This design was run with a modified .lib file in place of the original IHP SG13G2 PDK's. Gate delays, capacitances and power were changed (see the excerpt below), so these are not the results of the original IHP SG13G2. The PDK's .lef, .gds and wire RC files are unchanged.

**src/rtl/ogege_bus_pkg.sv**
```systemverilog
// ---------------------------------------------------------------------------
// ogege_bus_pkg
// Shared types and constants for the PSRAM bus blocks.
//   arb_state_t   : arbiter FSM states
//   PSRAM_ADDR_W  : PSRAM word address width
//   PSRAM_DATA_W  : PSRAM data width
//   TIMEOUT_DATA  : read data returned when the controller never completes
//   OWNER_VID/CPU : encoding of the transaction owner flag
// ---------------------------------------------------------------------------
package ogege_bus_pkg;

  typedef enum logic [1:0] {
    IDLE,
    ISSUE,
    WAIT,
    RESP
  } arb_state_t;

  localparam int PSRAM_ADDR_W = 24;
  localparam int PSRAM_DATA_W = 16;

  localparam logic [15:0] TIMEOUT_DATA = 16'hDEAD;

  localparam logic OWNER_VID = 1'b0;
  localparam logic OWNER_CPU = 1'b1;

endpackage

```
**src/rtl/psram_arbiter.sv**
```systemverilog
// ---------------------------------------------------------------------------
// psram_arbiter
// Shares the single PSRAM controller port between the CPU bus and the video
// line-fetch engine, one word transaction at a time. Video wins ties unless
// it has already taken MAX_VID_STREAK grants in a row while the CPU waited.
// A watchdog forces completion if the controller never answers.
//
// Ports
//   clk_100mhz, rstn_i          : clock, async active-low reset
//   cpu_req/we/addr/wdata       : CPU request (held until cpu_ack)
//   cpu_ack, cpu_rdata          : CPU completion pulse and read data
//   vid_req/addr                : video read request (held until vid_ack)
//   vid_ack, vid_rdata          : video completion pulse and read data
//   mem_stb/we/addr/wdata       : transaction towards the PSRAM controller
//   mem_busy, mem_done, mem_rdata : controller status and read data
//   o_owner                     : owner of current/last transaction (1 = CPU)
//   o_timeout_err               : sticky watchdog timeout flag
// ---------------------------------------------------------------------------
module psram_arbiter
  import ogege_bus_pkg::*;
#(
  parameter int ADDR_W         = PSRAM_ADDR_W,
  parameter int DATA_W         = PSRAM_DATA_W,
  parameter int MAX_VID_STREAK = 4,
  parameter int TIMEOUT        = 255
) (
  input  logic              clk_100mhz,
  input  logic              rstn_i,
  input  logic              cpu_req,
  input  logic              cpu_we,
  input  logic [ADDR_W-1:0] cpu_addr,
  input  logic [DATA_W-1:0] cpu_wdata,
  output logic              cpu_ack,
  output logic [DATA_W-1:0] cpu_rdata,
  input  logic              vid_req,
  input  logic [ADDR_W-1:0] vid_addr,
  output logic              vid_ack,
  output logic [DATA_W-1:0] vid_rdata,
  output logic              mem_stb,
  output logic              mem_we,
  output logic [ADDR_W-1:0] mem_addr,
  output logic [DATA_W-1:0] mem_wdata,
  input  logic              mem_busy,
  input  logic              mem_done,
  input  logic [DATA_W-1:0] mem_rdata,
  output logic              o_owner,
  output logic              o_timeout_err
);

  localparam int STREAK_W = $clog2(MAX_VID_STREAK + 1);
  localparam int WDOG_W   = $clog2(TIMEOUT + 1);

  arb_state_t          state_q;
  logic [STREAK_W-1:0] streak_q;
  logic [WDOG_W-1:0]   wdogCnt_q;
  logic                owner_q;
  logic                we_q;
  logic [ADDR_W-1:0]   addr_q;
  logic [DATA_W-1:0]   wdata_q;
  logic                cpuAck_q;
  logic                vidAck_q;
  logic [DATA_W-1:0]   cpuRdata_q;
  logic [DATA_W-1:0]   vidRdata_q;
  logic                timeoutErr_q;
  logic                streakFull;
  logic                grantCpu;

  // The CPU only beats a pending video request once video has used up its
  // streak allowance; otherwise video keeps priority.
  assign streakFull = (streak_q == STREAK_W'(MAX_VID_STREAK));
  assign grantCpu   = cpu_req && (!vid_req || streakFull);

  // The strobe must react to mem_busy in the same cycle so that it lands in
  // the first non-busy ISSUE cycle; it is the only combinational output.
  assign mem_stb = (state_q == ISSUE) && !mem_busy;

  // Arbiter FSM with the streak counter, watchdog and all registered outputs.
  always_ff @(posedge clk_100mhz or negedge rstn_i) begin
    if (!rstn_i) begin
      state_q      <= IDLE;
      streak_q     <= '0;
      wdogCnt_q    <= '0;
      owner_q      <= OWNER_VID;
      we_q         <= 1'b0;
      addr_q       <= '0;
      wdata_q      <= '0;
      cpuAck_q     <= 1'b0;
      vidAck_q     <= 1'b0;
      cpuRdata_q   <= '0;
      vidRdata_q   <= '0;
      timeoutErr_q <= 1'b0;
    end else begin
      cpuAck_q <= 1'b0;
      vidAck_q <= 1'b0;
      case (state_q)
        IDLE: begin
          if (!cpu_req) begin
            streak_q <= '0;
          end
          if (vid_req || cpu_req) begin
            state_q <= ISSUE;
            if (grantCpu) begin
              owner_q  <= OWNER_CPU;
              we_q     <= cpu_we;
              addr_q   <= cpu_addr;
              wdata_q  <= cpu_wdata;
              streak_q <= '0;
            end else begin
              owner_q <= OWNER_VID;
              we_q    <= 1'b0;
              addr_q  <= vid_addr;
              wdata_q <= '0;
              // Only grants that actually made the CPU wait count against it.
              if (cpu_req && !streakFull) begin
                streak_q <= streak_q + STREAK_W'(1);
              end
            end
          end
        end
        ISSUE: begin
          if (!mem_busy) begin
            state_q   <= WAIT;
            wdogCnt_q <= '0;
          end
        end
        WAIT: begin
          if (mem_done) begin
            if (owner_q == OWNER_CPU) begin
              cpuRdata_q <= mem_rdata;
            end else begin
              vidRdata_q <= mem_rdata;
            end
            cpuAck_q <= (owner_q == OWNER_CPU);
            vidAck_q <= (owner_q == OWNER_VID);
            state_q  <= RESP;
          end else if (wdogCnt_q == WDOG_W'(TIMEOUT)) begin
            if (owner_q == OWNER_CPU) begin
              cpuRdata_q <= DATA_W'(TIMEOUT_DATA);
            end else begin
              vidRdata_q <= DATA_W'(TIMEOUT_DATA);
            end
            cpuAck_q     <= (owner_q == OWNER_CPU);
            vidAck_q     <= (owner_q == OWNER_VID);
            timeoutErr_q <= 1'b1;
            state_q      <= RESP;
          end else begin
            wdogCnt_q <= wdogCnt_q + WDOG_W'(1);
          end
        end
        RESP: begin
          state_q <= IDLE;
        end
        default: begin
          state_q <= IDLE;
        end
      endcase
    end
  end

  assign cpu_ack       = cpuAck_q;
  assign vid_ack       = vidAck_q;
  assign cpu_rdata     = cpuRdata_q;
  assign vid_rdata     = vidRdata_q;
  assign mem_we        = we_q;
  assign mem_addr      = addr_q;
  assign mem_wdata     = wdata_q;
  assign o_owner       = owner_q;
  assign o_timeout_err = timeoutErr_q;

endmodule

```
**config.mk**
```make
export PLATFORM = ihp-sg13g2
export DESIGN_NAME = psram_arbiter
export DESIGN_NICKNAME = d
export VERILOG_FILES = /design/src/rtl/ogege_bus_pkg.sv /design/src/rtl/psram_arbiter.sv
export SDC_FILE = /design/constraint.sdc
export NUM_CORES = 1
export LEC_CHECK = 0
export BUFFER_PORTS_ARGS = -buffer_cell sg13g2_buf_2
export CORE_ASPECT_RATIO = 0.7
export CORE_MARGIN = 20
export CORE_UTILIZATION = 24
export CTS_CLUSTER_DIAMETER = 100
export CTS_CLUSTER_SIZE = 6
export DETAILED_ROUTE_END_ITERATION = 12
export LIB_FILES = /design/modified/sg13g2_stdcell_typ_1p20V_25C.lib
export PLACE_DENSITY = 0.5
export REMOVE_ABC_BUFFERS = 1
export SLEW_MARGIN = 30
export SYNTH_ARGS = -nofsm -noshare
export SYNTH_HDL_FRONTEND = slang
export SYNTH_SLANG_ARGS = --single-unit
```
**constraint.sdc**
```tcl
create_clock -name clk_100mhz -period 2.3 [get_ports clk_100mhz]
set_input_delay 0.115 -clock clk_100mhz [delete_from_list [all_inputs] [get_ports clk_100mhz]]
set_output_delay 0.115 -clock clk_100mhz [all_outputs]
set_load 0.02 [all_outputs]
```
**ihp-sg13g2_excerpts/config.mk**
```make
# From ihp-sg13g2/config.mk (excerpt)
# A value set with ?= is a default, which the design's own settings replace.
export DONT_USE_CELLS += \
sg13g2_lgcp_1 \
sg13g2_sighold \
sg13g2_slgcp_1 \
sg13g2_dfrbp_2
export CORE_MARGIN ?= 17.5
export PLACE_DENSITY ?= 0.65
export MIN_ROUTING_LAYER    ?= Metal2
export MAX_ROUTING_LAYER    ?= Metal5
```
**ihp-sg13g2_excerpts/tech.lef**
```lef
# From ihp-sg13g2/lef/sg13g2_tech.lef (excerpt)
LAYER Metal2
  TYPE ROUTING ;
  DIRECTION VERTICAL ;
  PITCH 0.48 ;
  WIDTH 0.20 ;
END Metal2
LAYER Metal3
  TYPE ROUTING ;
  DIRECTION HORIZONTAL ;
  PITCH 0.42 ;
  WIDTH 0.20 ;
END Metal3
LAYER Metal4
  TYPE ROUTING ;
  DIRECTION VERTICAL ;
  PITCH 0.48 ;
  WIDTH 0.20 ;
END Metal4
LAYER Metal5
  TYPE ROUTING ;
  DIRECTION HORIZONTAL ;
  PITCH 0.42 ;
  WIDTH 0.20 ;
END Metal5
# From ihp-sg13g2/lef/sg13g2_stdcell.lef (excerpt)
SITE CoreSite
  CLASS CORE ;
  SIZE 0.48 BY 3.78 ;
END CoreSite
```
**ihp-sg13g2_excerpts/setRC.tcl**
```tcl
# From ihp-sg13g2/setRC.tcl (excerpt)
# Resistance in kohm and capacitance in pF, per um of wire. Final timing uses extracted values instead.
set_layer_rc -layer Metal2 -resistance 2.53519E-03 -capacitance 1.69121E-04
set_layer_rc -layer Metal3 -resistance 1.54329E-03 -capacitance 1.82832E-04
set_layer_rc -layer Metal4 -resistance 6.31424E-04 -capacitance 1.66454E-04
set_layer_rc -layer Metal5 -resistance 6.84051E-04 -capacitance 8.57431E-05
set_wire_rc -signal -resistance 2.07259E-03 -capacitance 1.73072E-04
set_wire_rc -clock -resistance 2.48603E-03 -capacitance 1.44812E-04
```
**ihp-sg13g2_excerpts/modified/cells.lib**
```liberty
/* modified .lib: these are not the original PDK's values */
/* An excerpt, not the whole library; the values are the modified ones that the flow read. Cells:
   for some kinds of gate, the type with the most instances after synthesis (run 1). Some cells of
   the worst setup path after synthesis (run 1) are included. Delay tables are given for some arcs
   of that path, cut to the rows and columns near its slews and loads. Of an arc's conditions, only
   those that set its delay on the path are kept. Further tables are examples, with their first few
   index points only. Other cells, attributes and tables are omitted. */
/* /design/modified/sg13g2_stdcell_typ_1p20V_25C.lib (modified) */
library (sg13g2_stdcell_typ_1p20V_25C) {
  delay_model : table_lookup;
  capacitive_load_unit (1,pf);
  leakage_power_unit : "1pW";
  time_unit : "1ns";
  voltage_unit : "1V";
  nom_voltage : 1.2;
  power_lut_template (POWER_7x7ds1) {
    variable_1 : input_transition_time;
    variable_2 : total_output_net_capacitance;
  }
  lu_table_template (TIMING_DELAY_7x7ds1) {
    variable_1 : input_net_transition;
    variable_2 : total_output_net_capacitance;
  }
  power_lut_template (passive_POWER_7x1ds1) {
    variable_1 : input_transition_time;
  }
  cell (sg13g2_a22oi_1) {
    area : 10.8486;
    cell_leakage_power : 72.2098;
    pin (Y) {
      direction : "output";
      function : "!((A1*A2)+(B1*B2))";
      timing () {
        related_pin : "A1";
        timing_sense : negative_unate;
        timing_type : combinational;
        cell_rise (TIMING_DELAY_7x7ds1) {
          index_1 ("0.0186, 0.0966");
          index_2 ("0.001, 0.0234");
          values ( \
            "0.0567791, 0.194827", \
            "0.0861294, 0.229799" \
          );
        }
      }
      internal_power () {
        related_pin : "B2";
        rise_power (POWER_7x7ds1) {
          index_1 ("0.0186, 0.0966, 0.174");
          index_2 ("0.001, 0.0234, 0.039");
          values ( \
            "0.00295782, 0.00323712, 0.00322364", \
            "0.00265514, 0.00297866, 0.00304772", \
            "0.00271504, 0.00295647, 0.00294672" \
          );
        }
      }
    }
    pin (A1) {
      direction : "input";
      capacitance : 0.00263807;
    }
    pin (A2) {
      direction : "input";
      capacitance : 0.00263134;
    }
    pin (B1) {
      direction : "input";
      capacitance : 0.00258219;
    }
    pin (B2) {
      direction : "input";
      capacitance : 0.00256308;
    }
  }
  cell (sg13g2_and2_1) {
    area : 9.072;
    cell_leakage_power : 101.831;
    pin (X) {
      direction : "output";
      function : "(A*B)";
      timing () {
        related_pin : "A";
        timing_sense : positive_unate;
        timing_type : combinational;
        cell_rise (TIMING_DELAY_7x7ds1) {
          index_1 ("0.0186, 0.0966, 0.174");
          index_2 ("0.001, 0.0234, 0.039");
          values ( \
            "0.102761, 0.209377, 0.277117", \
            "0.152655, 0.26078, 0.328402", \
            "0.185397, 0.294802, 0.362774" \
          );
        }
      }
    }
    pin (A) {
      direction : "input";
      capacitance : 0.00221203;
    }
    pin (B) {
      direction : "input";
      capacitance : 0.00220642;
    }
  }
  cell (sg13g2_buf_1) {
    area : 7.2576;
    cell_leakage_power : 75.0156;
    pin (X) {
      direction : "output";
      function : "A";
      timing () {
        related_pin : "A";
        timing_sense : positive_unate;
        timing_type : combinational;
        cell_rise (TIMING_DELAY_7x7ds1) {
          index_1 ("0.0186, 0.0966, 0.174");
          index_2 ("0.001, 0.0234, 0.039");
          values ( \
            "0.0511919, 0.118774, 0.163658", \
            "0.0854635, 0.153705, 0.198661", \
            "0.106902, 0.175902, 0.220773" \
          );
        }
      }
    }
    pin (A) {
      direction : "input";
      capacitance : 0.00251236;
    }
  }
  cell (sg13g2_dfrbpq_1) {
    area : 48.9888;
    cell_leakage_power : 464.57;
    pin (Q) {
      direction : "output";
      function : "IQ";
      timing () {
        related_pin : "CLK";
        timing_sense : non_unate;
        timing_type : rising_edge;
        cell_rise (TIMING_DELAY_7x7ds1) {
          index_1 ("0.0186, 0.0966");
          index_2 ("0.001, 0.0234");
          values ( \
            "0.248536, 0.352274", \
            "0.308274, 0.412926" \
          );
        }
      }
    }
    pin (CLK) {
      direction : "input";
      capacitance : 0.00235423;
      internal_power () {
        rise_power (passive_POWER_7x1ds1) {
          index_1 ("0.0186, 0.0966");
          values ( \
            "0.0109363, 0.0105539" \
          );
        }
      }
    }
    pin (D) {
      direction : "input";
      capacitance : 0.00120668;
    }
    pin (RESET_B) {
      direction : "input";
      capacitance : 0.00432366;
    }
    ff (IQ,IQN) {
      clear : "RESET_B'";
      clocked_on : "CLK";
      next_state : "D";
    }
  }
  cell (sg13g2_inv_1) {
    area : 5.4432;
    cell_leakage_power : 39.692;
    pin (Y) {
      direction : "output";
      function : "!(A)";
      timing () {
        related_pin : "A";
        timing_sense : negative_unate;
        timing_type : combinational;
        cell_rise (TIMING_DELAY_7x7ds1) {
          index_1 ("0.0186, 0.0966, 0.174");
          index_2 ("0.001, 0.0234");
          values ( \
            "0.0252946, 0.104423", \
            "0.0489951, 0.156676", \
            "0.0608349, 0.198067" \
          );
        }
      }
    }
    pin (A) {
      direction : "input";
      capacitance : 0.00361299;
    }
  }
  cell (sg13g2_mux2_1) {
    area : 18.144;
    cell_leakage_power : 150.267;
    pin (X) {
      direction : "output";
      function : "(!S*A0)+(S*A1)";
      timing () {
        related_pin : "S";
        timing_sense : negative_unate;
        timing_type : combinational;
        when : "(A0 * !A1)";
        cell_fall (TIMING_DELAY_7x7ds1) {
          index_1 ("0.0966, 0.174");
          index_2 ("0.001, 0.0234");
          values ( \
            "0.178872, 0.247517", \
            "0.200997, 0.269519" \
          );
        }
      }
    }
    pin (A0) {
      direction : "input";
      capacitance : 0.00269713;
    }
    pin (A1) {
      direction : "input";
      capacitance : 0.00279807;
    }
    pin (S) {
      direction : "input";
      capacitance : 0.0048988;
    }
  }
  cell (sg13g2_nand2_1) {
    area : 7.2576;
    cell_leakage_power : 54.4346;
    pin (Y) {
      direction : "output";
      function : "!(A*B)";
      internal_power () {
        related_pin : "B";
        rise_power (POWER_7x7ds1) {
          index_1 ("0.0186, 0.0966");
          index_2 ("0.001, 0.0234");
          values ( \
            "0.00260868, 0.00280599", \
            "0.00240467, 0.00262394" \
          );
        }
      }
    }
    pin (A) {
      direction : "input";
      capacitance : 0.0032611;
    }
    pin (B) {
      direction : "input";
      capacitance : 0.00336528;
    }
  }
  cell (sg13g2_nand3_1) {
    area : 9.072;
    pin (Y) {
      direction : "output";
      function : "!(A*B*C)";
      timing () {
        related_pin : "B";
        timing_sense : negative_unate;
        timing_type : combinational;
        cell_rise (TIMING_DELAY_7x7ds1) {
          index_1 ("0.0966, 0.174, 0.3294");
          index_2 ("0.001, 0.0234");
          values ( \
            "0.105537, 0.252383", \
            "0.133441, 0.317099", \
            "0.170021, 0.418703" \
          );
        }
      }
    }
    pin (A) {
      direction : "input";
      capacitance : 0.00325414;
    }
    pin (B) {
      direction : "input";
      capacitance : 0.00340072;
    }
    pin (C) {
      direction : "input";
      capacitance : 0.00336646;
    }
  }
  cell (sg13g2_nand4_1) {
    area : 10.8864;
    pin (Y) {
      direction : "output";
      function : "!(A*B*C*D)";
      timing () {
        related_pin : "B";
        timing_sense : negative_unate;
        timing_type : combinational;
        cell_fall (TIMING_DELAY_7x7ds1) {
          index_1 ("0.0966, 0.174, 0.3294");
          index_2 ("0.001, 0.0234");
          values ( \
            "0.179643, 0.520266", \
            "0.213742, 0.576451", \
            "0.263011, 0.678632" \
          );
        }
      }
    }
    pin (A) {
      direction : "input";
      capacitance : 0.00324426;
    }
    pin (B) {
      direction : "input";
      capacitance : 0.00340168;
    }
    pin (C) {
      direction : "input";
      capacitance : 0.00342285;
    }
    pin (D) {
      direction : "input";
      capacitance : 0.00338925;
    }
  }
  cell (sg13g2_nor2_1) {
    area : 7.2576;
    cell_leakage_power : 84.582;
    pin (Y) {
      direction : "output";
      function : "!(A+B)";
      timing () {
        related_pin : "A";
        timing_sense : negative_unate;
        timing_type : combinational;
        cell_rise (TIMING_DELAY_7x7ds1) {
          index_1 ("0.0186, 0.0966, 0.174");
          index_2 ("0.001, 0.0234");
          values ( \
            "0.0612439, 0.252459", \
            "0.0957915, 0.297898", \
            "0.114563, 0.337546" \
          );
        }
      }
    }
    pin (A) {
      direction : "input";
      capacitance : 0.00261498;
    }
    pin (B) {
      direction : "input";
      capacitance : 0.00251039;
    }
  }
  cell (sg13g2_o21ai_1) {
    area : 9.072;
    cell_leakage_power : 101.312;
    pin (Y) {
      direction : "output";
      function : "!((A1+A2)*B1)";
      timing () {
        related_pin : "A1";
        timing_sense : negative_unate;
        timing_type : combinational;
        cell_rise (TIMING_DELAY_7x7ds1) {
          index_1 ("0.0186, 0.0966");
          index_2 ("0.001, 0.0234, 0.039");
          values ( \
            "0.0675099, 0.225863, 0.334294", \
            "0.0963018, 0.258592, 0.367309" \
          );
        }
      }
    }
    pin (A1) {
      direction : "input";
      capacitance : 0.00340527;
    }
    pin (A2) {
      direction : "input";
      capacitance : 0.00337401;
    }
    pin (B1) {
      direction : "input";
      capacitance : 0.00324173;
    }
  }
  cell (sg13g2_or2_1) {
    area : 9.072;
    cell_leakage_power : 75.8307;
    pin (X) {
      direction : "output";
      function : "(A+B)";
      timing () {
        related_pin : "A";
        timing_sense : positive_unate;
        timing_type : combinational;
        cell_fall (TIMING_DELAY_7x7ds1) {
          index_1 ("0.3294, 0.6408, 1.263");
          index_2 ("0.001, 0.0234");
          values ( \
            "0.31882, 0.449374", \
            "0.394618, 0.538367", \
            "0.494154, 0.660491" \
          );
        }
      }
    }
    pin (A) {
      direction : "input";
      capacitance : 0.00318469;
    }
    pin (B) {
      direction : "input";
      capacitance : 0.00296328;
    }
  }
  cell (sg13g2_xor2_1) {
    area : 14.5152;
    cell_leakage_power : 164.487;
    pin (X) {
      direction : "output";
      function : "(A^B)";
      timing () {
        related_pin : "A";
        timing_sense : non_unate;
        timing_type : combinational;
        cell_rise (TIMING_DELAY_7x7ds1) {
          index_1 ("0.0186, 0.0966, 0.174");
          index_2 ("0.001, 0.0234, 0.039");
          values ( \
            "0.0698842, 0.226894, 0.334429", \
            "0.103934, 0.266283, 0.374168", \
            "0.124771, 0.29944, 0.408228" \
          );
        }
      }
    }
    pin (A) {
      direction : "input";
      capacitance : 0.00551546;
    }
    pin (B) {
      direction : "input";
      capacitance : 0.00493019;
    }
  }
}
```
The following results are with the modified .lib, not the original.
After elaboration in Yosys (flattened, before gate mapping)
Cells that the tools add are included.

Register bits: 90. Input bits: 87.

Muxes and demuxes: 31. Bitwise gates (word level): 2. Equality and inequality tests: 10. Reductions and logical operators: 17. Add/subtract/negate cells: 2.

Operator list (number): $mux 16 (9); $mux 24 (1); $mux 8 (3); $pmux 8 s2 (1); $mux 3 (4); $reduce_and 3->1 (4); $add 8x1->8 const B (1); $eq 8x8->1 const B (1); $mux 1 (8); $mux 2 (4); $ne 2x2->1 const B (4); $pmux 2 s4 (1); $eq 2x2->1 const B (2); $reduce_and 4->1 (1); $reduce_bool 2->1 (2); $add 3x1->3 const B (1); $eq 3x3->1 const B (1); $logic_and 1x1->1 (3); $logic_not 1->1 (3); $ne 3x3->1 const B (1); $eq 2x1->1 const B (1); $logic_not 2->1 (1); $logic_or 1x1->1 (2); $not 1->1 (2); $reduce_and 2->1 (1).

Longest topological paths before layout
Gate-level depths: netlist (run 1).

Word-level depth: 6. Mapped depth: 6. Depth with buffers taken out: 5.

Least setup slack after synthesis (run 1)
OpenSTA, ideal clock, no wires.

Path type: reg2reg. From: register wdogCnt_q[0]. To: register wdogCnt_q[1]. Library setup time: 0.194 ns. Cell stages (with the launch flop): 5. Required time: 2.106 ns. Setup slack: 0.686 ns. Arrival time: 1.420 ns. Period minus slack after synthesis: 1.614 ns. Buffers on the path: 0. Cells stage by stage: dfrbpq_1 nand4_1 or2_1 nand3_1 mux2_1.

Cells in the longest elaborated chain, start to end: 4.

Ends and longest elaborated chain: from (decl) (RTL line psram_arbiter.sv:55) `logic [WDOG_W-1:0] wdogCnt_q;`; from (signal assigned) (RTL line psram_arbiter.sv:147) `wdogCnt_q <= wdogCnt_q + WDOG_W'(1);`; $add 8x1->8 (RTL line psram_arbiter.sv:147); $mux 8 (RTL line psram_arbiter.sv:136) `end else if (wdogCnt_q == WDOG_W'(TIMEOUT)) begin`; $mux 8 (RTL line psram_arbiter.sv:127) `if (mem_done) begin`; $pmux 8 s2 (RTL line psram_arbiter.sv:95) `case (state_q)`.

Parallel ways exist; a longest one is shown, timed or not. The select of a mux whose other input is x is not followed. A chain may end at the register's enable or synchronous reset.

Worst setup path in the final report (run 1)
From: register wdogCnt_q[3]. To: register cpuRdata_q[1], in the netlist cpu_rdata[1].

Cells in the longest elaborated chain, start to end: 3.

Ends and longest elaborated chain: $eq 8x8->1 (RTL line psram_arbiter.sv:136); $reduce_bool 2->1 (no line); $reduce_and 3->1 (no line); to (signal assigned) (RTL line psram_arbiter.sv:129) `cpuRdata_q <= mem_rdata;`; to (signal assigned) (RTL line psram_arbiter.sv:138) `cpuRdata_q <= DATA_W'(TIMEOUT_DATA);`; to (decl) (RTL line psram_arbiter.sv:62) `logic [DATA_W-1:0] cpuRdata_q;`.

No other way between the ends.

Use of the excerpt's cells after synthesis (run 1)
Cells by type: dfrbpq_1 (number 90, area of all instances 4409.0 µm²); inv_1 (number 74, area of all instances 402.8 µm²); nand2_1 (number 57, area of all instances 413.7 µm²); a22oi_1 (number 48, area of all instances 520.7 µm²); o21ai_1 (number 32, area of all instances 290.3 µm²); buf_1 (number 18, area of all instances 130.6 µm²); nor2_1 (number 17, area of all instances 123.4 µm²); nand3_1 (number 5, area of all instances 45.4 µm²); mux2_1 (number 3, area of all instances 54.4 µm²); and2_1 (number 3, area of all instances 27.2 µm²); or2_1 (number 3, area of all instances 27.2 µm²); nand4_1 (number 2, area of all instances 21.8 µm²); xor2_1 (number 1, area of all instances 14.5 µm²); types not in the excerpt (12) (number 75, area of all instances 763.9 µm²); total (number 428, area of all instances 7244.9 µm²).

Worst setup path after synthesis (run 1), arc by arc
OpenSTA, ideal clock, no wires.

Path type: reg2reg. Clock arrival at the launching flip-flop: 0.0000 ns.

Arc by arc: dfrbpq_1 (timing arc CLK -> Q, edges rise -> rise, slew at the input 0.0000 ns, fanout 5, output load 0.0175 pF, cell delay 0.3106 ns); nand4_1 (timing arc B -> Y, edges rise -> fall, slew at the input 0.1280 ns, fanout 5, output load 0.0153 pF, cell delay 0.4160 ns); or2_1 (timing arc A -> X, edges fall -> fall, slew at the input 0.3803 ns, fanout 3, output load 0.0092 pF, cell delay 0.3799 ns); nand3_1 (timing arc B -> Y, edges fall -> rise, slew at the input 0.0991 ns, fanout 1, output load 0.0049 pF, cell delay 0.1325 ns); mux2_1 (timing arc S -> X, edges rise -> fall, slew at the input 0.1009 ns, fanout 1, output load 0.0012 pF, cell delay 0.1808 ns).

Arrival time: 1.4197 ns. Required time: 2.1056 ns. Setup slack: 0.6859 ns.

The following results are with the modified .lib, not the original.
==> results_tabular.tex, run 1 <==
\begin{tabular}{lr}
\hline
Metric & Value \\
\hline
\multicolumn{2}{l}{\textbf{Logic synthesis}} \\
\quad Cell accounting for the most synthesized area & dfrbpq\_1 \\
\quad Fraction of synthesized cell area taken by the top area cell type & 60.86\% \\
\quad Synthesized instance count & 428 \\
\quad Cell types occupying the most area after synthesis & dfrbpq\_1 61\%, a22oi\_1 7.2\%, nand2\_1 5.7\%, inv\_1 5.6\%, o21ai\_1 4.0\% \\
\quad Distinct cell type count of the synthesized netlist & 25 \\
\quad Share of synthesized area occupied by flip-flops and latches & 60.86\% \\
\quad Number of storage elements in the synthesis netlist & 90 \\
\quad Post-synthesis average cell area & 16.93 µm² \\
\quad Cell area after synthesis & 0.007247 mm² \\
\quad Count of synthesis-stage warnings from yosys & 1 \\
\multicolumn{2}{l}{\textbf{Critical path}} \\
\quad Number of cells traversed by the worst register-to-register path & 5 \\
\quad Critical path startpoint category & flop \\
\quad Critical Path Sink Type & flop \\
\quad CP Data Required Time & 2440 ps \\
\quad Type of the setup path with the least slack & reg -> reg \\
\quad Max Fanout on Critical Path & 8 \\
\quad Data arrival time of the worst path & 2040 ps \\
\multicolumn{2}{l}{\textbf{Drt}} \\
\quad Wire per inst & 28.24 µm \\
\quad Via/cell ratio & 5.510 \\
\quad Detailed router's first-iteration violation count & 129 \\
\quad Amount of wire on Metal4 after detailed routing & 53 µm \\
\quad DRC & 0 \\
\quad Post-DRT Antenna Nets & 0 \\
\quad Wire length on Metal2 & 10.25 mm \\
\quad Metal3 Wirelength & 8.134 mm \\
\quad Number of optimization iterations in the first detailed-route pass & 4 \\
\quad Vias after detailed routing & 3,598 \\
\quad Total wire length & 18.44 mm \\
\multicolumn{2}{l}{\textbf{Global routing}} \\
\quad Pin count of the biggest net entering global routing & 17 \\
\quad Vias in the first global route & 4,049 \\
\quad Metal4 routing resource usage after global routing & 0\% \\
\quad Total Routing Usage GR & 5.407\% \\
\quad Leftover overflow at the end of global routing & 0 \\
\quad Most Used Layer, Global Route & Metal2 \\
\quad Number of antenna violations at the first check in global routing & 0 \\
\quad Metal3 track utilization from global routing & 9.002\% \\
\quad Metal2 capacity usage during global routing & 13.11\% \\
\quad First-pass GRT wire length & 28.50 mm \\
\multicolumn{2}{l}{\textbf{Clock network}} \\
\quad \# Post-CTS Setup Buffers & 0 \\
\quad Largest buffer count on any clock path & 2 \\
\quad Number of clock sinks seen by CTS & 90 \\
\quad Clk pin slew, worst setup/hold paths & 30 ps \\
\quad Post-cts repair resize count & 0 \\
\quad Clock root buffer master & buf\_8 \\
\quad CTS hold repair buffers & 10 \\
\quad CTS tree & done \\
\quad CTS H-tree lvls & 4 \\
\quad Clock insertion delay at the later pin of the skew report & 320 ps \\
\quad Total clock buffers created by CTS & 17 \\
\multicolumn{2}{l}{\textbf{Die}} \\
\quad Die boundary height & 185.4 µm \\
\quad Initial Util & 24.99\% \\
\quad Tapcells inserted & 0 \\
\quad Number of rows in the core area & 37 \\
\quad Area of the die & 0.04592 mm² \\
\quad I/O pin count & 165 \\
\quad Die width & 247.7 µm \\
\quad Area of the placeable core & 0.02900 mm² \\
\multicolumn{2}{l}{\textbf{Pwr}} \\
\quad Cell-internal power & 4984 µW \\
\quad Switching share of power & 26.02\% \\
\quad Switching power summed over all nets & 1753 µW \\
\quad Leakage Power & 0.6746 µW \\
\quad Pwr Density & 681.2 mW/mm² \\
\quad Comb pwr share & 26.2\% \\
\quad Sequential group share of total power & 48.8\% \\
\quad Worst supply voltage drop on vdd & 6.838 mV \\
\quad Clock share of power & 25.0\% \\
\multicolumn{2}{l}{\textbf{Place}} \\
\quad Number of instances in the placed design & 619 \\
\quad Port Buf Inserts & 164 \\
\quad Placer Congestion & 0.5644 \\
\quad DP Wirelength & 15.39 mm \\
\multicolumn{2}{l}{\textbf{Outcome}} \\
\quad Violations in the final reports & fanout limit \\
\quad Outcome & finished with violations \\
\multicolumn{2}{l}{\textbf{Finish}} \\
\quad Final std cells w/o fill & 653 \\
\quad Final nets & 736 \\
\quad Fraction of final layout cells with drive strength greater than 1 & 28.18\% \\
\quad Final-layout fill cell count & 1,891 \\
\quad Area of the multi-input gates & 0.002275 mm² \\
\quad Storage element area & 0.004409 mm² \\
\quad Antenna diodes & 0 \\
\quad Highest-count cells in the layout ignoring fill and taps & 165 x buf\_2, 90 x dfrbpq\_1, 74 x inv\_1 \\
\quad Most frequent standard cell in the layout excluding fill and tap cells & buf\_2 \\
\quad Area Overhead vs Synth & 36.48\% \\
\multicolumn{2}{l}{\textbf{Timing}} \\
\quad Pins over their fanout limit & 1 \\
\quad Worst slew margin relative to its limit & 80.63\% \\
\quad Unrepaired setup endpoints after global routing & no \\
\quad Worst slew pin tran & 485.7 ps \\
\quad Final-report hold violation count & 0 \\
\quad Minimum period implied by the final worst setup slack & 1901 ps \\
\quad Max-slew violations & 0 \\
\quad Fmax & 526.1 MHz \\
\quad Worst clock skew & 3.378 ps \\
\quad Total negative slack & 0 ps \\
\quad Number of failing setup endpoints in the final timing report & 0 \\
\quad Portion of the clock cycle consumed by the worst path in the final layout & 82.64\% \\
\multicolumn{2}{l}{\textbf{Min path}} \\
\quad Path class of the lowest-slack min-delay path & in -> reg \\
\quad Number of cells on the worst hold path & 3 \\
\multicolumn{2}{l}{\textbf{Flow run}} \\
\quad Number of max-cap violations & 0 \\
\hline
\end{tabular}
## path summary, 6_finish.rpt
check | slack (ps) | end | from
max | 400 | cpu_rdata[1]$_DFFE_PN0P_ | wdogCnt_q[3]$_DFFE_PN0P_
min | 20 | mem_wdata[2]$_DFFE_PN0P_ | cpu_wdata[2]
max reg2reg | 400 | cpu_rdata[1]$_DFFE_PN0P_ | wdogCnt_q[3]$_DFFE_PN0P_
min reg2reg | 450 | mem_addr[0]$_DFFE_PN0P_ | mem_addr[0]$_DFFE_PN0P_
max in group asynchronous | 1540 | wdogCnt_q[7]$_DFFE_PN0P_ | rstn_i
min in group asynchronous | 60 | cpu_rdata[4]$_DFFE_PN0P_ | rstn_i
## critical path, stage by stage, from the launching register on
cell	delay [ps]
dfrbpq_1	350
nand4_1	530
nor2_2	330
o21ai_1	170
buf_1	190
a21o_1	150
## cell type report
type | count | share of cell area, %
Sequential cell | 90 | 44.58
Inverter | 74 | 4.073
Timing Repair Buffer | 222 | 20.33
Multi-Input combinational cell | 244 | 23.00
Clock buffer | 23 | 8.017
## flip-flops by register name, indices dropped and copies added, names as in the netlist
register,flops
mem_addr,24
cpu_rdata,16
mem_wdata,16
vid_rdata,16
wdogCnt_q,8
streak_q,3
state_q,2
cpu_ack,1
mem_we,1
o_owner,1
o_timeout_err,1
vid_ack,1
## through the flow
stage / hold WS, ps / instance area [µm²] / utilization, % / setup WS [ps] / power [µW]
floorplan: 257.7 / 7087 / - / 38.60 / 4229
global placement: 331.3 / 8918 / 30.75 / 528.6 / 5072
detailed placement: 335.9 / 8918 / 30.75 / 473.9 / 5098
CTS: 1.752 / 9874 / 34.05 / 465.8 / 6816
global route: 1.278 / 9890 / 34.10 / 231.8 / 7084
finish: 17.72 / 9890 / 34.10 / 399.4 / 6737
## cells by family after synthesis
group | Yosys count | synth area share [%]
compound gates | 119 | 16.73
simple gates | 121 | 13.70
flops | 90 | 60.86
mux | 3 | 0.7513
buf+inv | 94 | 7.764
xor+xnor | 1 | 0.2004
## power by group through the flow
stage | logic (µW) | clock network (µW) | registers (µW)
floorplan | 646 | 0 | 3580
global placement | 1770 | 0 | 3310
detailed placement | 1790 | 0 | 3310
CTS | 1790 | 1720 | 3300
global route | 1950 | 1780 | 3350
finish | 1770 | 1680 | 3290
## routing by layer
layer	part of all wire, %	vias to the layer above
Metal1	-	1932
Metal2	56	1648
Metal3	44	18
Metal5	0	-
Metal4	0.29	0
## cells in the mapped netlist
| master | number |
|---|---|
| dfrbpq_1 | 90 |
| inv_1 | 74 |
| nand2_1 | 57 |
| a22oi_1 | 48 |
| o21ai_1 | 32 |
| a21oi_1 | 26 |
| buf_1 | 18 |
| nor2_1 | 17 |
| nor2b_1 | 16 |
| a21o_1 | 13 |
| nand2b_1 | 5 |
| nand3_1 | 5 |
| nor3_1 | 4 |
| and2_1 | 3 |
| mux2_1 | 3 |
| nor4_1 | 3 |
| or2_1 | 3 |
| buf_4 | 2 |
| nand3b_1 | 2 |
| nand4_1 | 2 |
| nand2_2 | 1 |
| nor2_2 | 1 |
| or3_1 | 1 |
| or4_1 | 1 |
| xor2_1 | 1 |
Note: power is estimated with default switching activity, not from simulation.
==> run 2: changes to the inputs <==
==> constraint.sdc (replaced) <==
create_clock -name clk_100mhz -period 1.9 [get_ports clk_100mhz]
set_input_delay 0.095 -clock clk_100mhz [delete_from_list [all_inputs] [get_ports clk_100mhz]]
set_output_delay 0.095 -clock clk_100mhz [all_outputs]
set_load 0.02 [all_outputs]
The following results are with the modified .lib, not the original.
==> run 2 against run 1 <==
Critical path type unchanged. Largest cell class unchanged. The flow still finishes with violations (fanout limit). Routed wire length is 6.1% higher. Register-to-register slack worse by 290 ps. Total power is 23% higher.
==> results_tabular.tex, run 2 (synthesis results as in run 1) <==
\begin{tabular}{lr}
\hline
Metric & Value \\
\hline
\multicolumn{2}{l}{\textbf{Die}} \\
\quad Die width & 247.7 µm (unchanged) \\
\quad Area of the placeable core & 0.02900 mm² (unchanged) \\
\quad Number of rows in the core area & 37 (unchanged) \\
\quad Initial Util & 24.99\% (unchanged) \\
\quad I/O pin count & 165 (unchanged) \\
\quad Area of the die & 0.04592 mm² (unchanged) \\
\quad Die boundary height & 185.4 µm (unchanged) \\
\quad Tapcells inserted & 0 (unchanged) \\
\multicolumn{2}{l}{\textbf{Timing}} \\
\quad Pins over their fanout limit & 1 (unchanged) \\
\quad Minimum period implied by the final worst setup slack & 1789 ps (-111.7 ps) \\
\quad Max-slew violations & 0 (unchanged) \\
\quad Worst slew margin relative to its limit & 84.89\% (+4.3 points) \\
\quad Portion of the clock cycle consumed by the worst path in the final layout & 94.16\% (+12 points) \\
\quad Final-report hold violation count & 0 (unchanged) \\
\quad Fmax & 559.0 MHz (+6.2\%) \\
\quad Unrepaired setup endpoints after global routing & no \\
\quad Worst clock skew & 4.928 ps (+1.549 ps) \\
\quad Worst slew pin tran & 378.8 ps (-106.9 ps) \\
\quad Worst hold slack after final layout & 14.52 ps (-3.203 ps) \\
\quad Number of failing setup endpoints in the final timing report & 0 (unchanged) \\
\quad Post-layout worst setup margin & 111.0 ps (-288.3 ps) \\
\multicolumn{2}{l}{\textbf{Critical path}} \\
\quad Cell family contributing the most delay on the critical path & buffers and inverters \\
\quad CP Data Required Time & 2040 ps (-400 ps) \\
\quad Max Fanout on Critical Path & 6 (-2) \\
\quad Delay of the slowest cell on the worst path & 390 ps (-140 ps) \\
\quad Type of the setup path with the least slack & reg -> reg \\
\quad Critical R2R Launch & streak\_q[2]\$\_DFFE\_PN0P\_ \\
\quad Critical Path, Cell by Cell & nor2b\_1 -> a21o\_1 -> buf\_1 -> a21oi\_1 -> a22oi\_1 -> dlygate4sd3\_1 \\
\quad Data arrival time of the worst path & 1920 ps (-120 ps) \\
\quad Worst path bufs/invs & 2 (+1) \\
\quad Critical path startpoint category & flop \\
\quad Critical Path Sink Type & flop \\
\quad Cell with the largest stage delay on the worst path & dlygate4sd3\_1 \\
\quad First element of the critical path & streak\_q[2]\$\_DFFE\_PN0P\_ \\
\multicolumn{2}{l}{\textbf{Clock network}} \\
\quad Clk pin slew, worst setup/hold paths & 30 ps (about the same) \\
\quad Clock root buffer master & buf\_8 \\
\quad Clock insertion delay at the later pin of the skew report & 320 ps (about the same) \\
\quad Largest buffer count on any clock path & 2 (unchanged) \\
\quad \# Post-CTS Setup Buffers & 0 (unchanged) \\
\quad CTS tree & done \\
\quad Total clock buffers created by CTS & 17 (unchanged) \\
\quad CTS H-tree lvls & 4 (unchanged) \\
\quad Number of clock sinks seen by CTS & 90 (unchanged) \\
\multicolumn{2}{l}{\textbf{Outcome}} \\
\quad Violations in the final reports & fanout limit \\
\quad Outcome & finished with violations \\
\multicolumn{2}{l}{\textbf{Pwr}} \\
\quad Clock share of power & 24.7\% (-0.3 points) \\
\quad Cell-internal power & 6117 µW (+23\%) \\
\quad Worst supply voltage drop on vdd & 9.438 mV (+38\%) \\
\quad Switching power summed over all nets & 2159 µW (+23\%) \\
\quad Sequential group share of total power & 48.1\% (-0.7 points) \\
\quad Comb pwr share & 27.2\% (+1.0 points) \\
\quad PnR Total Power & 8277 µW (+23\%) \\
\quad Leakage Power & 0.6612 µW (-2.0\%) \\
\quad Pwr Density & 778.2 mW/mm² (+14\%) \\
\quad Switching share of power & 26.08\% (+0.064 points) \\
\multicolumn{2}{l}{\textbf{Global routing}} \\
\quad Leftover overflow at the end of global routing & 0 (unchanged) \\
\quad Pin count of the biggest net entering global routing & 17 (unchanged) \\
\quad First-pass GRT wire length & 29.64 mm (+4.0\%) \\
\quad Vias in the first global route & 4,176 (+3.1\%) \\
\quad Number of antenna violations at the first check in global routing & 0 (unchanged) \\
\quad Total Routing Usage GR & 5.709\% (+0.30 points) \\
\multicolumn{2}{l}{\textbf{Min path}} \\
\quad Path class of the lowest-slack min-delay path & in -> reg \\
\quad Hold Crit Start & vid\_addr[21] \\
\multicolumn{2}{l}{\textbf{Finish}} \\
\quad Share of the core filled with cells in the final layout & 36.67\% (+2.6 points) \\
\quad Fraction of final layout cells with drive strength greater than 1 & 26.78\% (-1.4 points) \\
\quad Antenna diodes & 0 (unchanged) \\
\quad Final-layout fill cell count & 1,862 (-1.5\%) \\
\quad Highest-count cells in the layout ignoring fill and taps & 166 x buf\_2, 90 x dfrbpq\_1, 74 x inv\_1 \\
\quad Area of the multi-input gates & 0.002284 mm² (+0.40\%) \\
\quad Storage element area & 0.004409 mm² (unchanged) \\
\quad Final nets & 785 (+6.7\%) \\
\quad Max FFs per register & 24 (unchanged) \\
\quad Final std cells w/o fill & 702 (+7.5\%) \\
\quad Most frequent standard cell in the layout excluding fill and tap cells & buf\_2 \\
\quad Area Overhead vs Synth & 46.77\% \\
\multicolumn{2}{l}{\textbf{Drt}} \\
\quad Via/cell ratio & 5.430 (-1.4\%) \\
\quad Number of optimization iterations in the first detailed-route pass & 4 (unchanged) \\
\quad Total wire length & 19.56 mm (+6.1\%) \\
\quad Vias after detailed routing & 3,812 (+5.9\%) \\
\quad DRC & 0 (unchanged) \\
\quad Post-DRT Antenna Nets & 0 (unchanged) \\
\quad Detailed router's first-iteration violation count & 142 (+10\%) \\
\quad Wire per inst & 27.87 µm (-1.3\%) \\
\multicolumn{2}{l}{\textbf{Place}} \\
\quad Placer Congestion & 0.5639 (about the same) \\
\quad Post-Place Setup Slack & 165.0 ps (-308.9 ps) \\
\quad Number of instances in the placed design & 627 (+1.3\%) \\
\quad Port Buf Inserts & 164 (unchanged) \\
\quad DP Wirelength & 15.50 mm (+0.77\%) \\
\multicolumn{2}{l}{\textbf{Flow run}} \\
\quad Number of max-cap violations & 0 (unchanged) \\
\hline
\end{tabular}
[run 2: timing repair]
| item | 4_1_cts | 5_1_grt |
|---|---|---|
| hold buffers | 51 | 1 |
| endpoints found under the setup margin | 0 | 1 |
| endpoints found under the hold margin | 37 | 1 |
| gates resized for setup | 0 | 2 |
[run 2: cell type report]
type                    instances  area share [%]
flip-flops and latches         90           41.45
repair buffers                271           25.83
multi-input cells             244           21.48
clock buffers                  23           7.455
inverters                      74           3.787
[run 2: tightest hold or removal path, delay by kind of cell]
| kind | cells | cell delay [ps] |
|---|---|---|
| buf+inv | 1 | 60 |
| simple gates | 1 | 60 |
| compound gates | 1 | 60 |
[run 2: worst paths after layout]
kind                            slack [ps]  cells past startpoint                       end
worst min register to register         440                      2  cpu_rdata[2]$_DFFE_PN0P_
worst max-delay path                   110                      6  mem_addr[22]$_DFFE_PN0P_
max in group asynchronous             1300                      3  vid_rdata[2]$_DFFE_PN0P_
worst max register to register         110                      6  mem_addr[22]$_DFFE_PN0P_
min in group asynchronous              300                      2  vid_rdata[4]$_DFFE_PN0P_
worst min-delay path                    10                      3  mem_addr[21]$_DFFE_PN0P_
[run 2: stage by stage]
step                cell area (µm²)  setup TNS, ps
floorplan                      7087          -7480
global placement               8985              0
detailed placement             8985              0
CTS                           10610              0
global route                  10640              0
finish                        10640              0
[run 2: routing by layer]
metal	GRT usage (%)	vias up	wire length, µm
Metal1	-	2030	-
Metal2	14.88	1753	11310
Metal3	8.714	29	8160
Metal4	0	0	95
Metal5	0	-	0
[run 2: power groups by stage]
stage	Sequential [µW]	Combinational, µW	Clock (µW)
after floorplan	4340	782	0
after global placement	4000	2170	0
after detailed placement	4010	2190	0
after CTS	3990	2270	2090
after global routing	4050	2460	2170
final	3980	2250	2040
==> run 3: changes to the inputs <==
==> constraint.sdc (replaced) <==
create_clock -name clk_100mhz -period 1.9 [get_ports clk_100mhz]
set_input_delay 0.19 -clock clk_100mhz [delete_from_list [all_inputs] [get_ports clk_100mhz]]
set_output_delay 0.19 -clock clk_100mhz [all_outputs]
set_load 0.02 [all_outputs]
The following results are with the modified .lib, not the original.
==> run 3 against run 2 <==
Via count is 5.5% lower. Sequential power hardly changed. Die area stayed put. First-iteration DRC count is 7.7% higher. Critical endpoint is now cpu_rdata[1]$_DFFE_PN0P_. Fmax is 5.9% higher. The flow still finishes with violations (fanout limit). Cell count is 7.3% lower. Clock skew is 3.2 ps higher.
==> results_tabular.tex, run 3 (synthesis results as in run 1) <==
\begin{tabular}{lr}
\hline
Metric & Value \\
\hline
\multicolumn{2}{l}{\textbf{Die}} \\
\quad Die boundary height & 185.4 µm (unchanged) \\
\quad Die width & 247.7 µm (unchanged) \\
\quad Initial Util & 24.99\% (unchanged) \\
\quad Area of the die & 0.04592 mm² (unchanged) \\
\quad Area of the placeable core & 0.02900 mm² (unchanged) \\
\quad Tapcells inserted & 0 (unchanged) \\
\quad Number of rows in the core area & 37 (unchanged) \\
\quad I/O pin count & 165 (unchanged) \\
\multicolumn{2}{l}{\textbf{Finish}} \\
\quad Final-layout fill cell count & 1,914 (+2.8\%) \\
\quad Final nets & 734 (-6.5\%) \\
\quad Share of the core filled with cells in the final layout & 33.74\% (-2.9 points) \\
\quad Storage element area & 0.004409 mm² (unchanged) \\
\quad Fraction of final layout cells with drive strength greater than 1 & 28.57\% (+1.8 points) \\
\quad Most frequent standard cell in the layout excluding fill and tap cells & buf\_2 \\
\quad Highest-count cells in the layout ignoring fill and taps & 166 x buf\_2, 90 x dfrbpq\_1, 74 x inv\_1 \\
\quad Area of the multi-input gates & 0.002275 mm² (-0.40\%) \\
\quad Max FFs per register & 24 (unchanged) \\
\quad Area Overhead vs Synth & 35.03\% \\
\quad Antenna diodes & 0 (unchanged) \\
\multicolumn{2}{l}{\textbf{Clock network}} \\
\quad Clk pin slew, worst setup/hold paths & 30 ps (about the same) \\
\quad Post-cts repair resize count & 0 (unchanged) \\
\quad Number of clock sinks seen by CTS & 90 (unchanged) \\
\quad CTS tree & done \\
\quad Largest buffer count on any clock path & 2 (unchanged) \\
\quad Clock insertion delay at the later pin of the skew report & 320 ps (about the same) \\
\quad CTS H-tree lvls & 4 (unchanged) \\
\quad Clock root buffer master & buf\_8 \\
\quad \# Post-CTS Setup Buffers & 0 (unchanged) \\
\quad Total clock buffers created by CTS & 17 (unchanged) \\
\quad CTS hold repair buffers & 0 (-100\%) \\
\multicolumn{2}{l}{\textbf{Timing}} \\
\quad Worst slew margin relative to its limit & 86.09\% (+1.2 points) \\
\quad Portion of the clock cycle consumed by the worst path in the final layout & 88.92\% (-5.2 points) \\
\quad Pins over their fanout limit & 1 (unchanged) \\
\quad Number of failing setup endpoints in the final timing report & 0 (unchanged) \\
\quad Total negative slack & 0 ps (unchanged) \\
\quad Fmax & 591.9 MHz (+5.9\%) \\
\quad Minimum period implied by the final worst setup slack & 1689 ps (-99.49 ps) \\
\quad Post-layout worst setup margin & 210.5 ps (+99.49 ps) \\
\quad Worst slew pin tran & 348.9 ps (-29.98 ps) \\
\quad Max-slew violations & 0 (unchanged) \\
\quad Worst hold slack after final layout & 75.68 ps (+61.16 ps) \\
\quad Unrepaired setup endpoints after global routing & no \\
\quad Final-report hold violation count & 0 (unchanged) \\
\quad Worst clock skew & 8.123 ps (+3.195 ps) \\
\multicolumn{2}{l}{\textbf{Place}} \\
\quad DP Wirelength & 15.44 mm (-0.38\%) \\
\quad Placer Congestion & 0.5640 (about the same) \\
\quad Port Buf Inserts & 164 (unchanged) \\
\quad Post-Place Setup Slack & 178.3 ps (+13.25 ps) \\
\multicolumn{2}{l}{\textbf{Critical path}} \\
\quad Max Fanout on Critical Path & 6 (unchanged) \\
\quad Critical Path, Cell by Cell & nor2b\_1 -> nand2\_1 -> nor2\_1 -> a21o\_1 \\
\quad Type of the setup path with the least slack & reg -> reg \\
\quad Cell with the largest stage delay on the worst path & nand2\_1 \\
\quad Critical path startpoint category & flop \\
\quad Critical Path Sink Type & flop \\
\quad Worst path bufs/invs & 0 (-2) \\
\quad Cell family contributing the most delay on the critical path & simple AND/OR/NAND/NOR gates \\
\quad Delay of the slowest cell on the worst path & 480 ps (+90 ps) \\
\quad Data arrival time of the worst path & 1830 ps (-90 ps) \\
\quad CP Data Required Time & 2040 ps (about the same) \\
\multicolumn{2}{l}{\textbf{Drt}} \\
\quad DRC & 0 (unchanged) \\
\quad Total wire length & 18.60 mm (-4.9\%) \\
\quad Post-DRT Antenna Nets & 0 (unchanged) \\
\quad Number of optimization iterations in the first detailed-route pass & 4 (unchanged) \\
\quad Wire per inst & 28.57 µm (+2.5\%) \\
\quad Detailed router's first-iteration violation count & 153 (+7.7\%) \\
\quad Vias after detailed routing & 3,603 (-5.5\%) \\
\quad Via/cell ratio & 5.535 (+1.9\%) \\
\multicolumn{2}{l}{\textbf{Outcome}} \\
\quad Violations in the final reports & fanout limit \\
\quad Outcome & finished with violations \\
\multicolumn{2}{l}{\textbf{Global routing}} \\
\quad Total Routing Usage GR & 5.462\% (-0.25 points) \\
\quad First-pass GRT wire length & 28.38 mm (-4.2\%) \\
\quad Leftover overflow at the end of global routing & 0 (unchanged) \\
\quad Pin count of the biggest net entering global routing & 17 (unchanged) \\
\quad Vias in the first global route & 4,025 (-3.6\%) \\
\quad Number of antenna violations at the first check in global routing & 0 (unchanged) \\
\multicolumn{2}{l}{\textbf{Pwr}} \\
\quad Worst supply voltage drop on vdd & 8.476 mV (-10\%) \\
\quad PnR Total Power & 8172 µW (-1.3\%) \\
\quad Leakage Power & 0.6734 µW (+1.8\%) \\
\quad Pwr Density & 835.2 mW/mm² (+7.3\%) \\
\multicolumn{2}{l}{\textbf{Min path}} \\
\quad Path class of the lowest-slack min-delay path & in -> reg \\
\multicolumn{2}{l}{\textbf{Flow run}} \\
\quad Number of max-cap violations & 0 (unchanged) \\
\hline
\end{tabular}
run 3: power by group:
part	internal, µW	switching (µW)
Clock	1460	585
Sequential	3640	337
Combinational	940	1210
run 3: worst reg2reg max path: stages, from the launching register on:
cell and delay, ps:
dfrbpq_1 360, nor2b_1 390, nand2_1 480, nor2_1 180, a21o_1 110
run 3: metal layers:
metal   global-route usage (%)  routed length [µm]
Metal2                   13.74               10550
Metal3                   8.714                7828
Metal4                       0                 220
Metal5                       0                   3
run 3: area by class of cell:
| class | count | area share (%) |
|---|---|---|
| timing repair buffer | 220 | 19.47 |
| inverter | 74 | 4.116 |
| multi-input combinational | 244 | 23.25 |
| clock buffer | 23 | 8.103 |
| sequential | 90 | 45.06 |
run 3: final timing paths:
check	end	depth (start not counted)	slack, ps	start
setup / recovery	cpu_rdata[1]$_DFFE_PN0P_	4	210	state_q[1]$_DFFE_PN0P_
hold / removal	mem_wdata[11]$_DFFE_PN0P_	3	80	cpu_wdata[11]
setup reg to reg	cpu_rdata[1]$_DFFE_PN0P_	4	210	state_q[1]$_DFFE_PN0P_
hold reg to reg	mem_addr[4]$_DFFE_PN0P_	2	440	mem_addr[4]$_DFFE_PN0P_
max in group asynchronous	wdogCnt_q[1]$_DFFE_PN0P_	3	1200	rstn_i
min in group asynchronous	mem_addr[11]$_DFFE_PN0P_	2	370	rstn_i
run 3: through the flow:
step	area, µm²	std cells
final	9785	651
after CTS	9771	649
after detailed placement	8978	626
after global routing	9785	651
after floorplan	7087	408
after global placement	8978	626
